===== src/rtl/uart_rx_frame_ctrl_if.sv =====
// rtl/uart_rx_frame_ctrl_if.sv - signal bundle between the UART receive frame controller and its environment
//
// Purpose: groups the line, configuration, sampler handshake and frame result
// signals of uart_rx_frame_ctrl so they travel as one port.
//
// Signals:
//   RX_In        serial line, idle high (already synchronized)
//   Prescale     oversampling ratio (8, 16 or 32), static during a frame
//   PAR_EN       parity bit present between data and stop
//   PAR_TYP      0 = even parity, 1 = odd parity
//   Sampled_Bit  majority-voted bit from the sampler
//   Data_Samp_En sampler enable, high while a frame is being received
//   Edge_Cnt     oversampling tick inside the current bit
//   P_DATA       last good received byte
//   Data_Valid   one-cycle pulse, good frame
//   Par_Err      one-cycle pulse, parity mismatch
//   Stp_Err      one-cycle pulse, stop bit sampled low
//
// Modports:
//   master  drives line/configuration/sampler, observes results
//   slave   the frame controller itself

interface uart_rx_frame_ctrl_if #(
  parameter int Prescale_Width = 6,
  parameter int Data_Width     = 8
) ();

  logic                      RX_In;
  logic [Prescale_Width-1:0] Prescale;
  logic                      PAR_EN;
  logic                      PAR_TYP;
  logic                      Sampled_Bit;
  logic                      Data_Samp_En;
  logic [Prescale_Width-1:0] Edge_Cnt;
  logic [Data_Width-1:0]     P_DATA;
  logic                      Data_Valid;
  logic                      Par_Err;
  logic                      Stp_Err;

  modport master (
    output RX_In,
    output Prescale,
    output PAR_EN,
    output PAR_TYP,
    output Sampled_Bit,
    input  Data_Samp_En,
    input  Edge_Cnt,
    input  P_DATA,
    input  Data_Valid,
    input  Par_Err,
    input  Stp_Err
  );

  modport slave (
    input  RX_In,
    input  Prescale,
    input  PAR_EN,
    input  PAR_TYP,
    input  Sampled_Bit,
    output Data_Samp_En,
    output Edge_Cnt,
    output P_DATA,
    output Data_Valid,
    output Par_Err,
    output Stp_Err
  );

endinterface


===== src/rtl/uart_rx_frame_ctrl.sv =====
// rtl/uart_rx_frame_ctrl.sv - UART receive frame controller: start detect, bit timing, deserialize, parity/stop check
//
// Purpose: detects the start edge on RX_In, runs the per-bit oversampling tick
// counter that times the majority-vote sampler, shifts in the voted data bits
// LSB-first, checks the optional parity bit and the stop bit, and reports the
// frame outcome with one-cycle pulses.
//
// Ports:
//   clk   receiver oversampling clock
//   rst   synchronous active-low reset
//   bus   uart_rx_frame_ctrl_if.slave
//           in : RX_In, Prescale, PAR_EN, PAR_TYP, Sampled_Bit
//           out: Data_Samp_En, Edge_Cnt, P_DATA, Data_Valid, Par_Err, Stp_Err
//
// All outputs are registered.

module uart_rx_frame_ctrl #(
  parameter int Prescale_Width = 6,
  parameter int Data_Width     = 8
) (
  input  logic                  clk,
  input  logic                  rst,
  uart_rx_frame_ctrl_if.slave   bus
);

  localparam int BitCntWidth = $clog2(Data_Width + 1);

  typedef enum logic [2:0] {
    IDLE   = 3'd0,
    START  = 3'd1,
    DATA   = 3'd2,
    PARITY = 3'd3,
    STOP   = 3'd4
  } state_t;

  state_t                    r_state;
  logic [Prescale_Width-1:0] r_edge_cnt;
  logic [BitCntWidth-1:0]    r_bit_cnt;
  logic [Data_Width-1:0]     r_shift;
  logic [Data_Width-1:0]     r_p_data;
  logic                      r_samp_en;
  logic                      r_data_valid;
  logic                      r_par_err;
  logic                      r_stp_err;
  // Remembers a parity failure until the stop bit decides the frame outcome.
  logic                      r_par_bad;

  logic [Prescale_Width-1:0] w_last_tick;
  logic                      w_bit_end;
  logic [Prescale_Width-1:0] w_edge_next;
  logic                      w_par_exp;
  logic                      w_last_data_bit;

  assign w_last_tick = bus.Prescale - Prescale_Width'(1);

  // ">=" rather than "==" so an illegal or changed Prescale can never leave
  // the counter above its wrap point and stall the frame.
  assign w_bit_end   = (r_edge_cnt >= w_last_tick);
  assign w_edge_next = w_bit_end ? '0 : r_edge_cnt + Prescale_Width'(1);

  assign w_par_exp       = (^r_shift) ^ bus.PAR_TYP;
  assign w_last_data_bit = (r_bit_cnt == BitCntWidth'(Data_Width - 1));

  always_ff @(posedge clk) begin
    if (!rst) begin
      r_state      <= IDLE;
      r_edge_cnt   <= '0;
      r_bit_cnt    <= '0;
      r_shift      <= '0;
      r_p_data     <= '0;
      r_samp_en    <= 1'b0;
      r_data_valid <= 1'b0;
      r_par_err    <= 1'b0;
      r_stp_err    <= 1'b0;
      r_par_bad    <= 1'b0;
    end else begin
      // Result flags are single-cycle pulses.
      r_data_valid <= 1'b0;
      r_par_err    <= 1'b0;
      r_stp_err    <= 1'b0;

      case (r_state)
        IDLE: begin
          r_edge_cnt <= '0;
          if (!bus.RX_In) begin
            r_state   <= START;
            r_samp_en <= 1'b1;
          end else begin
            r_samp_en <= 1'b0;
          end
        end

        START: begin
          r_edge_cnt <= w_edge_next;
          if (w_bit_end) begin
            if (!bus.Sampled_Bit) begin
              r_state   <= DATA;
              r_bit_cnt <= '0;
              r_par_bad <= 1'b0;
            end else begin
              // Start bit did not hold low: treat as line glitch, no error.
              r_state   <= IDLE;
              r_samp_en <= 1'b0;
            end
          end
        end

        DATA: begin
          r_edge_cnt <= w_edge_next;
          if (w_bit_end) begin
            // Insert at the MSB so the first received bit ends at bit 0.
            r_shift   <= {bus.Sampled_Bit, r_shift[Data_Width-1:1]};
            r_bit_cnt <= r_bit_cnt + BitCntWidth'(1);
            if (w_last_data_bit) begin
              r_state <= bus.PAR_EN ? PARITY : STOP;
            end
          end
        end

        PARITY: begin
          r_edge_cnt <= w_edge_next;
          if (w_bit_end) begin
            if (bus.Sampled_Bit != w_par_exp) begin
              r_par_err <= 1'b1;
              r_par_bad <= 1'b1;
            end
            r_state <= STOP;
          end
        end

        STOP: begin
          r_edge_cnt <= w_edge_next;
          if (w_bit_end) begin
            r_state   <= IDLE;
            r_samp_en <= 1'b0;
            if (!bus.Sampled_Bit) begin
              r_stp_err <= 1'b1;
            end else if (!r_par_bad) begin
              r_data_valid <= 1'b1;
              r_p_data     <= r_shift;
            end
          end
        end

        default: begin
          r_state    <= IDLE;
          r_edge_cnt <= '0;
          r_samp_en  <= 1'b0;
        end
      endcase
    end
  end

  assign bus.Data_Samp_En = r_samp_en;
  assign bus.Edge_Cnt     = r_edge_cnt;
  assign bus.P_DATA       = r_p_data;
  assign bus.Data_Valid   = r_data_valid;
  assign bus.Par_Err      = r_par_err;
  assign bus.Stp_Err      = r_stp_err;

endmodule


===== src/flat_wrapper.sv =====
// flat-port wrapper written by rule: the top's interface ports become plain ports
module uart_rx_frame_ctrl_flat 
#(
  parameter int Prescale_Width = 6,
  parameter int Data_Width     = 8
)
  (clk, rst, bus_RX_In, bus_Prescale, bus_PAR_EN, bus_PAR_TYP, bus_Sampled_Bit, bus_Data_Samp_En, bus_Edge_Cnt, bus_P_DATA, bus_Data_Valid, bus_Par_Err, bus_Stp_Err);
  uart_rx_frame_ctrl_if #(.Prescale_Width(Prescale_Width), .Data_Width(Data_Width)) bus_i ();
  input  logic clk;
  input  logic rst;
  input wire logic [$bits(bus_i.RX_In)-1:0] bus_RX_In;
  input wire logic [$bits(bus_i.Prescale)-1:0] bus_Prescale;
  input wire logic [$bits(bus_i.PAR_EN)-1:0] bus_PAR_EN;
  input wire logic [$bits(bus_i.PAR_TYP)-1:0] bus_PAR_TYP;
  input wire logic [$bits(bus_i.Sampled_Bit)-1:0] bus_Sampled_Bit;
  output wire logic [$bits(bus_i.Data_Samp_En)-1:0] bus_Data_Samp_En;
  output wire logic [$bits(bus_i.Edge_Cnt)-1:0] bus_Edge_Cnt;
  output wire logic [$bits(bus_i.P_DATA)-1:0] bus_P_DATA;
  output wire logic [$bits(bus_i.Data_Valid)-1:0] bus_Data_Valid;
  output wire logic [$bits(bus_i.Par_Err)-1:0] bus_Par_Err;
  output wire logic [$bits(bus_i.Stp_Err)-1:0] bus_Stp_Err;
  assign bus_i.RX_In = bus_RX_In;
  assign bus_i.Prescale = bus_Prescale;
  assign bus_i.PAR_EN = bus_PAR_EN;
  assign bus_i.PAR_TYP = bus_PAR_TYP;
  assign bus_i.Sampled_Bit = bus_Sampled_Bit;
  assign bus_Data_Samp_En = bus_i.Data_Samp_En;
  assign bus_Edge_Cnt = bus_i.Edge_Cnt;
  assign bus_P_DATA = bus_i.P_DATA;
  assign bus_Data_Valid = bus_i.Data_Valid;
  assign bus_Par_Err = bus_i.Par_Err;
  assign bus_Stp_Err = bus_i.Stp_Err;
  uart_rx_frame_ctrl #(.Prescale_Width(Prescale_Width), .Data_Width(Data_Width)) u_core (.clk(clk), .rst(rst), .bus(bus_i));
endmodule

===== config.mk =====
export PLATFORM = asap7
export DESIGN_NAME = uart_rx_frame_ctrl_flat
export DESIGN_NICKNAME = d
export VERILOG_FILES = /design/src/rtl/uart_rx_frame_ctrl_if.sv /design/src/rtl/uart_rx_frame_ctrl.sv /design/src/flat_wrapper.sv
export SDC_FILE = /design/constraint.sdc
export NUM_CORES = 1
export LEC_CHECK = 0
export BUFFER_PORTS_ARGS = -buffer_cell BUFx2_ASAP7_75t_R
export CAP_MARGIN = 5
export CORE_UTILIZATION = 50
export CORNER = TC
export DETAILED_ROUTE_END_ITERATION = 12
export PLACE_DENSITY = 0.72
export SYNTH_ARGS = -nofsm -noshare
export SYNTH_HDL_FRONTEND = slang
export SYNTH_SLANG_ARGS = --single-unit
export TNS_END_PERCENT = 100

===== constraint.sdc =====
# times in ps, capacitances in fF
create_clock -name clk -period 330 [get_ports clk]
set_clock_uncertainty 5 [all_clocks]
set_input_delay 33 -clock clk [delete_from_list [all_inputs] [get_ports clk]]
set_output_delay 33 -clock clk [all_outputs]
set_load 2 [all_outputs]

==> results of run 1 <==
logic make-up (layout without fill, tap and decap cells):
family / count (synthesis) / after routing / share of synthesized area [%]
compound gates: 73 / 73 / 32.42
simple gates: 57 / 57 / 17.23
buf+inv: 49 / 84 / 9.207
flops: 34 / 34 / 32.27
xor+xnor: 17 / 17 / 8.875
per-layer routing:
layer	GRT usage (%)	wire length, um
M3	12.08	240
M4	2.289	44
M7	0	0
M6	0	0
M2	16.47	212
M5	2.515	24
cell type report:
class	instances	area [um2]	area share, %
Tap cell	56	1.633	4.653
Timing Repair Buffer	41	3.266	9.306
Sequential cell	34	9.914	28.25
Inverter	35	1.531	4.362
Clock buffer	8	0.7582	2.160
Multi-Input combinational cell	147	17.99	51.27
synth_stat cells:
library cell | number | area, um2
NOR2x1 | 4 | 0.3499
INVx1 | 35 | 1.531
OR2x2 | 5 | 0.4374
OAI21x1 | 1 | 0.1166
OA22x2 | 1 | 0.1458
AOI211x1 | 15 | 2.624
OR4x1 | 2 | 0.2041
BUFx3 | 4 | 0.3499
AOI221x1 | 1 | 0.2041
AO32x1 | 5 | 0.5832
AOI22x1 | 1 | 0.1458
AND2x2 | 9 | 0.7873
OR5x1 | 1 | 0.1166
AND3x1 | 8 | 0.6998
NOR3x1 | 1 | 0.1604
AO211x2 | 2 | 0.4666
AND4x1 | 9 | 0.9185
AOI21x1 | 3 | 0.3499
OA211x2 | 20 | 2.333
BUFx2 | 7 | 0.5103
AND5x1 | 1 | 0.1166
XOR2x2 | 7 | 1.123
OA21x2 | 7 | 0.7144
OA221x2 | 1 | 0.2333
OA31x2 | 4 | 0.8748
DFFHQNx1 | 34 | 9.914
OR3x1 | 8 | 0.6998
AO21x1 | 10 | 0.8748
NAND2x1 | 8 | 0.6998
XNOR2x2 | 10 | 1.604
AO221x1 | 2 | 0.2916
BUFx6f | 3 | 0.4374
AND3x2 | 1 | 0.1021
repair_timing:
action	in CTS	in global routing
hold endpoints to repair	0	1
resized for setup	0	1
hold buffers	0	1
setup endpoints to repair	0	7
how the worst max path moves through the flow:
stage / to / slack [ps] / depth (start not counted)
floorplan: u_core.r_shift[3]$_SDFFE_PN0P_ / 25 / 9
global placement: u_core.r_shift[0]$_SDFFE_PN0P_ / 7 / 7
detailed placement: u_core.r_shift[2]$_SDFFE_PN0P_ / 3 / 7
CTS: u_core.r_shift[2]$_SDFFE_PN0P_ / 6 / 6
global route: u_core.r_shift[2]$_SDFFE_PN0P_ / 5 / 6
finish: u_core.r_shift[2]$_SDFFE_PN0P_ / 10 / 6
registers in the layout, indices dropped and copies added (netlist names):
| name | count |
|---|---|
| u_core.bus.Edge_Cnt | 6 |
| u_core.r_shift | 8 |
| u_core.r_bit_cnt | 4 |
| u_core.bus.P_DATA | 8 |
| u_core.bus.Data_Valid | 1 |
| u_core.r_par_bad | 1 |
| u_core.r_state | 3 |
| u_core.bus.Data_Samp_En | 1 |
| u_core.bus.Stp_Err | 1 |
| u_core.bus.Par_Err | 1 |
report_power, final:
part | total, mW | switching, mW | internal [mW] | leakage [nW]
Sequential | 0.144 | 0.00766 | 0.136 | 7.46
Combinational | 0.147 | 0.0745 | 0.0729 | 23.0
Clock | 0.0772 | 0.0408 | 0.0365 | 0.853
metrics by stage:
stage          total power, mW  area, um2
3_5_place_dp            0.2962      34.25
3_3_place_gp            0.2961      34.25
5_1_grt                 0.3806      35.09
6_report                0.3682      35.09
4_1_cts                 0.3691      35.01
2_1_floorplan           0.2735      30.72
critical path, stage by stage, from the launching register on:
cell and delay (ps):
DFFHQNx1 73, XNOR2x2 45, OR3x1 29, AO32x1 35, AO21x1 48, AO21x2 49, AOI211x1 18
==> flow_metrics.tcl, run 1 <==
set metrics [dict create \
    status "completed" \
    track_usage_pct 6.794 \
    cts.sinks 34 \
    r2r_slack_ps 10 \
    synth_cell_type_count 33 \
    arrival_ps 352 \
    portBuffers 29 \
    synth.yosys.warnings 1 \
    synth-seq-cells 34 \
    die_area_um2 96.79 \
    insertion_delay_ps 52 \
    hpwl_um 385.5 \
    cts_tree "built" \
    dr.pass1.iters 3 \
    num_vias 2208 \
    peakVddDrop_v 0.002447 \
    finalSetupViolCount 0 \
    initial_core_util_pct 52.26 \
    clk_path_buf_depth 2 \
    antenna_cells 0 \
    syn_area_per_cell_um2 0.1336 \
    finalNetCount 276 \
    p_per_area_nw_per_um2 10490 \
    drtAntennaViolNets 0 \
    crit_required_ps 362 \
    grt_max_degree 24 \
    totalWireLength_um 521 \
    synth.net_count 242 \
    drive_above_1_share_pct 44.15 \
    numCtsBuffers 5 \
    pin_count 30 \
    min_delay_path_depth 3 \
    worstReg2RegStart "u_core.bus.Edge_Cnt[4]$_SDFF_PP0_" \
    total_leakage_power_nw 31.27 \
    finalCritPeriodShare_pct 96.85 \
    routabilityCongestion 0.5473 \
    syn_area_um2 30.72 \
    grt_pass1_wl_um 871 \
    nFillCells 311 \
    max_freq_mhz 3129 \
    cts_root_buf "BUFx2" \
    post_drt_via_cell_ratio 6.879 \
    grt_pass1_vias 2004 \
    drv_cap 0 \
    min_path_type "in2reg" \
    pre_cts_slack_ps 3.404 \
    worst_pin_slew_ps 91.40 \
    rsz0062_at_grt "no" \
    rows 28 \
    reg2reg_depth 6 \
    die_height_um 9.838 \
    critPathLaunch "u_core.bus.Edge_Cnt[4]$_SDFF_PP0_" \
    min_from "bus_RX_In" \
    postCtsSetupBuffers 0 \
    grt-ovfl-total 0 \
    final.setup.worst_slack_ps 10.40 \
    clkTransAtPathRegs_ps 32 \
    tns_ps 0 \
    endpoint_kind "flop" \
    fin_hold_ws_ps 10.84 \
    drt-initial-drc-count 72 \
    cts_htree_levels 2 \
    hold_viol_final 0 \
    drc_errors 0 \
    dpl.cell_count 312 \
    syn_inst 230 \
    critPathMaxFanout 10 \
    setup.worst_path.class "reg2reg" \
    cp-start-kind "flop" \
    min_to "u_core.bus.Data_Samp_En$_SDFFE_PN0P_" \
    drv_slew 0 \
    stdcell_count 321 \
    wire_per_inst_um 1.623 \
    syn_to_final_growth_pct 14.24 \
    final_common_cell "BUFx2" \
    coreArea_um2 58.79 \
    final_cell_mix "BUFx2, INVx1, DFFHQNx1" \
    relSlewSlack_pct 71.44 \
    fin_util_pct 59.70 \
    die_w_um 9.838 \
    rr_endpoint "u_core.r_shift[2]$_SDFFE_PN0P_" \
    period_needed_ps 319.6 \
    synth-seq-area-share_pct 32.27 \
]
No activity file was read; power rests on OpenSTA's default activity.
==> inputs of run 2 (changes only) <==
Settings changed: CORE_UTILIZATION 50 to 35, CTS_BUF_LIST from default to BUFx4_ASAP7_75t_R BUFx8_ASAP7_75t_R, CTS_CLUSTER_SIZE from default to 25, PLACE_DENSITY 0.72 to default.
==> run 2 against run 1 <==
  * Final cell count is 4.7% higher
  * Sequential power barely moved
  * Critical path depth increased by 1
  * Non-clock buffer count grew 3
  * Sequential share of layout area shrank 0.54 points
  * Fmax up 1.8%
  * Utilization decreased by 18 points
  * Die area grew 34%
  * Flip-flop and latch count did not move
  * Count of clock-buffer cells in the layout decreased by 2
  * Final area increased by 2.0%
==> flow_metrics.tcl, run 2 (synthesized netlist as in run 1, its figures left out) <==
set metrics [dict create \
    totalWireLength_um 545 \
    grt_pass1_vias 2034 \
    holdBufCountCts 0 \
    max_freq_mhz 3186 \
    period_needed_ps 313.9 \
    initial_core_util_pct 35.82 \
    die_height_um 11.37 \
    insertion_delay_ps 56 \
    cp-start-kind "flop" \
    cts.sinks 34 \
    reg2reg_depth 7 \
    min_delay_path_depth 3 \
    min_from "bus_Sampled_Bit" \
    fin_hold_ws_ps 0.4256 \
    worstReg2RegStart "u_core.bus.Edge_Cnt[4]$_SDFF_PP0_" \
    stdcell_count 336 \
    setup.worst_path.class "reg2reg" \
    clkTransAtPathRegs_ps 21 \
    track_usage_pct 5.427 \
    syn_to_final_growth_pct 16.47 \
    portBuffers 29 \
    wire_per_inst_um 1.622 \
    numCtsBuffers 5 \
    p_per_area_nw_per_um2 10510 \
    hpwl_um 417.2 \
    clk_path_buf_depth 2 \
    grt_max_degree 23 \
    grt_pass1_wl_um 900 \
    cts_htree_levels 2 \
    drt-initial-drc-count 58 \
    power_uw 376.2 \
    finalCritPeriodShare_pct 95.11 \
    rr_endpoint "u_core.r_shift[3]$_SDFFE_PN0P_" \
    cts_tree "built" \
    rows 34 \
    min_path_type "in2reg" \
    r2r_slack_ps 16 \
    rsz0062_at_grt "no" \
    cp_slowest_cell "DFFHQNx1" \
    cts-resized-gates 0 \
    die_w_um 11.37 \
    drc_errors 0 \
    hold_viol_final 0 \
    placed_cell_area_um2 34.95 \
    worst_pin_slew_ps 103.8 \
    arrival_ps 357 \
    drv_cap 0 \
    final.setup.worst_slack_ps 16.15 \
    final_common_cell "INVx1" \
    postCtsSetupBuffers 0 \
    pre_cts_slack_ps 6.967 \
    relSlewSlack_pct 67.57 \
    post_drt_via_cell_ratio 6.458 \
    tns_ps 0 \
    drive_above_1_share_pct 44.40 \
    pin_count 30 \
    antenna_cells 0 \
    crit_chain "XNOR2x2, OR3x1, AO32x1, AOI21x1, BUFx3, OA211x2, AOI211x1" \
    drtAntennaViolNets 0 \
    dpl.cell_count 328 \
    crit_required_ps 373 \
    min_to "u_core.bus.Stp_Err$_SDFF_PN0_" \
    total_leakage_power_nw 31.99 \
    grt-ovfl-total 0 \
    coreArea_um2 85.76 \
    die_area_um2 129.2 \
    final_cell_mix "INVx1, DFFHQNx1, BUFx2" \
    slowest_delay_ps 64 \
    peakVddDrop_v 0.003102 \
    cts_root_buf "BUFx4" \
    fin_util_pct 41.72 \
    num_vias 2170 \
    final_area_um2 35.78 \
    finalNetCount 279 \
    finalSetupViolCount 0 \
    dr.pass1.iters 4 \
    critPathMaxFanout 13 \
    endpoint_kind "flop" \
    drv_slew 0 \
    status "completed" \
    routabilityCongestion 0.5312 \
]
-- run 2: worst max-delay path by stage --
| stage | from | end | slack, ps | cells past startpoint |
|---|---|---|---|---|
| floorplan | u_core.bus.Edge_Cnt[4]$_SDFF_PP0_ | u_core.r_shift[3]$_SDFFE_PN0P_ | 25 | 9 |
| global placement | bus_Prescale[3] | u_core.bus.P_DATA[7]$_SDFFE_PN0P_ | 10 | 7 |
| detailed placement | bus_Prescale[3] | u_core.bus.P_DATA[5]$_SDFFE_PN0P_ | 7 | 7 |
| CTS | u_core.bus.Edge_Cnt[4]$_SDFF_PP0_ | u_core.r_shift[3]$_SDFFE_PN0P_ | 18 | 7 |
| global route | u_core.bus.Edge_Cnt[4]$_SDFF_PP0_ | u_core.bus.P_DATA[4]$_SDFFE_PN0P_ | 7 | 7 |
| finish | u_core.bus.Edge_Cnt[4]$_SDFF_PP0_ | u_core.r_shift[3]$_SDFFE_PN0P_ | 16 | 7 |
-- run 2: power breakdown --
group          leakage [nW]  switching, mW  internal (mW)
combinational          23.5         0.0751         0.0730
clock                 0.989         0.0443         0.0397
sequential             7.46        0.00781          0.136
total                  32.0          0.127          0.249
-- run 2: per-layer routing --
layer	wire length [um]	track usage, %
M5	20	2.020
M3	267	10.83
M2	226	11.79
M7	0	0
M6	0	0
M4	30	1.789
-- run 2: critical path, delay by kind of cell (launching register included) --
kind,cells,cell delay (ps)
compound gates,4,121
xor+xnor,1,43
buf+inv,1,42
flops,1,64
simple gates,1,29
-- run 2: final cells by class --
class	count	area, um2
Fill cell	441	49.98
Multi-Input combinational cell	147	17.98
Sequential cell	34	9.914
Timing Repair Buffer	44	3.543
Tap cell	68	1.983
Inverter	35	1.531
Clock buffer	6	0.6853
Clock inverter	2	0.1458
==> inputs of run 3 (changes only) <==
Settings changed: BUFFER_PORTS_ARGS -buffer_cell BUFx2_ASAP7_75t_R to -buffer_cell BUFx4_ASAP7_75t_R.
==> run 3 against run 2 <==
  * Die area did not move
  * Sequential share of layout area is 0.39 points lower
  * Global-route usage up 0.14 points
  * Largest power group unchanged
==> flow_metrics.tcl, run 3 (synthesized netlist as in run 1, its figures left out) <==
set metrics [dict create \
    status "completed" \
    placed_cell_area_um2 35.53 \
    drt-initial-drc-count 72 \
    min_from "bus_Sampled_Bit" \
    critPathMaxFanout 10 \
    pin_count 30 \
    cts_htree_levels 2 \
    final.setup.worst_slack_ps 16.68 \
    final_cell_mix "INVx1, BUFx4, DFFHQNx1" \
    antenna_cells 0 \
    routabilityCongestion 0.5153 \
    grt_pass1_wl_um 925 \
    r2r_slack_ps 17 \
    drtAntennaViolNets 0 \
    final_area_um2 36.29 \
    m2_usage_pct 12.00 \
    finalSetupViolCount 0 \
    cp-start-kind "flop" \
    worstReg2RegStart "u_core.bus.Edge_Cnt[4]$_SDFF_PP0_" \
    die_height_um 11.37 \
    clk_path_buf_depth 2 \
    fin_util_pct 42.32 \
    portBuffers 29 \
    pre_cts_slack_ps -1.561 \
    numCtsBuffers 5 \
    insertion_delay_ps 55 \
    clkTransAtPathRegs_ps 21 \
    use_m3_pct 11.07 \
    grt_pass1_vias 2050 \
    period_needed_ps 313.3 \
    grt-ovfl-total 0 \
    die_w_um 11.37 \
    drt-m2-wl_um 222 \
    grt.busiest_layer "M2" \
    totalWireLength_um 550 \
    grt.m4_usage_pct 1.948 \
    hpwl_um 424.6 \
    endpoint_kind "flop" \
    dr.pass1.iters 2 \
    finalNetCount 276 \
    post_drt_via_cell_ratio 6.377 \
    grt_max_degree 23 \
    cts_tree "built" \
    dpl.cell_count 325 \
    crit_top_cell "AO21x1" \
    worst_pin_slew_ps 100.0 \
    tns_ps 0 \
    cts-resized-gates 0 \
    max_freq_mhz 3192 \
    dr_wl_m4_um 36 \
    syn_to_final_growth_pct 18.13 \
    drv_cap 0 \
    cp_slowest_cell "DFFHQNx1" \
    peakVddDrop_v 0.003227 \
    drv_slew 0 \
    fin_hold_ws_ps 2.526 \
    rows 34 \
    drc_errors 0 \
    hold_viol_final 0 \
    coreArea_um2 85.76 \
    cts_root_buf "BUFx4" \
    power_uw 377.5 \
    relSlewSlack_pct 68.74 \
    final_common_cell "INVx1" \
    postCtsSetupBuffers 0 \
    wl_m3_um 267 \
    holdBufCountCts 0 \
    stdcell_count 332 \
    p_per_area_nw_per_um2 10400 \
    crit_chain "XNOR2x2, OR3x1, AO32x1, AO21x1, AO21x1, AOI211x1" \
    nFillCells 432 \
    setup.worst_path.class "reg2reg" \
    drive_above_1_share_pct 43.56 \
    wire_per_inst_um 1.657 \
    slowest_delay_ps 63 \
    arrival_ps 350 \
    rsz0062_at_grt "no" \
    total_leakage_power_nw 33.69 \
    crit_required_ps 367 \
    die_area_um2 129.2 \
    cts.sinks 34 \
    min_path_type "in2reg" \
    finalCritPeriodShare_pct 94.95 \
    initial_core_util_pct 35.82 \
    num_vias 2117 \
    track_usage_pct 5.567 \
    critPathLaunch "u_core.bus.Edge_Cnt[4]$_SDFF_PP0_" \
]
run 3: cell types whose count changed in the layout (fill, tap and decap cells not counted), sizes merged:
cell | previous run | this run
BUF | 50 | 47
INV | 37 | 36
run 3: path summary, 6_finish.rpt:
check	to	cells after the start
hold / removal	u_core.bus.Stp_Err$_SDFF_PN0_	3
hold reg to reg	u_core.bus.P_DATA[6]$_SDFFE_PN0P_	1
setup / recovery	u_core.r_shift[0]$_SDFFE_PN0P_	6
setup reg to reg	u_core.r_shift[0]$_SDFFE_PN0P_	6
run 3: critical path: cells and delay by family (launching register included):
kind / cells / cell delay (ps)
flops: 1 / 63
simple gates: 1 / 28
xor+xnor: 1 / 42
compound gates: 4 / 158
run 3: power breakdown:
part / total, mW / internal (mW) / leakage (nW) / switching (mW)
sequential: 0.144 / 0.136 / 7.46 / 0.00775
clock: 0.0800 / 0.0387 / 0.912 / 0.0412
combinational: 0.153 / 0.0762 / 25.3 / 0.0772
run 3: cell type report:
class	instances	area, um2	area share [%]
Multi-Input combinational cell	147	17.98	49.54
Inverter	35	1.531	4.219
Clock inverter	1	0.07290	0.2009
Timing Repair Buffer	41	4.126	11.37
Tap cell	68	1.983	5.464
Sequential cell	34	9.914	27.32
Clock buffer	6	0.6853	1.888
run 3: per-layer routing:
layer | share of wire, % | vias to the layer above
M4 | 6.5 | 23
M7 | 0 | -
M6 | 0 | 0
M3 | 49 | 87
M2 | 40 | 1120
M5 | 4.2 | 0
M1 | - | 887
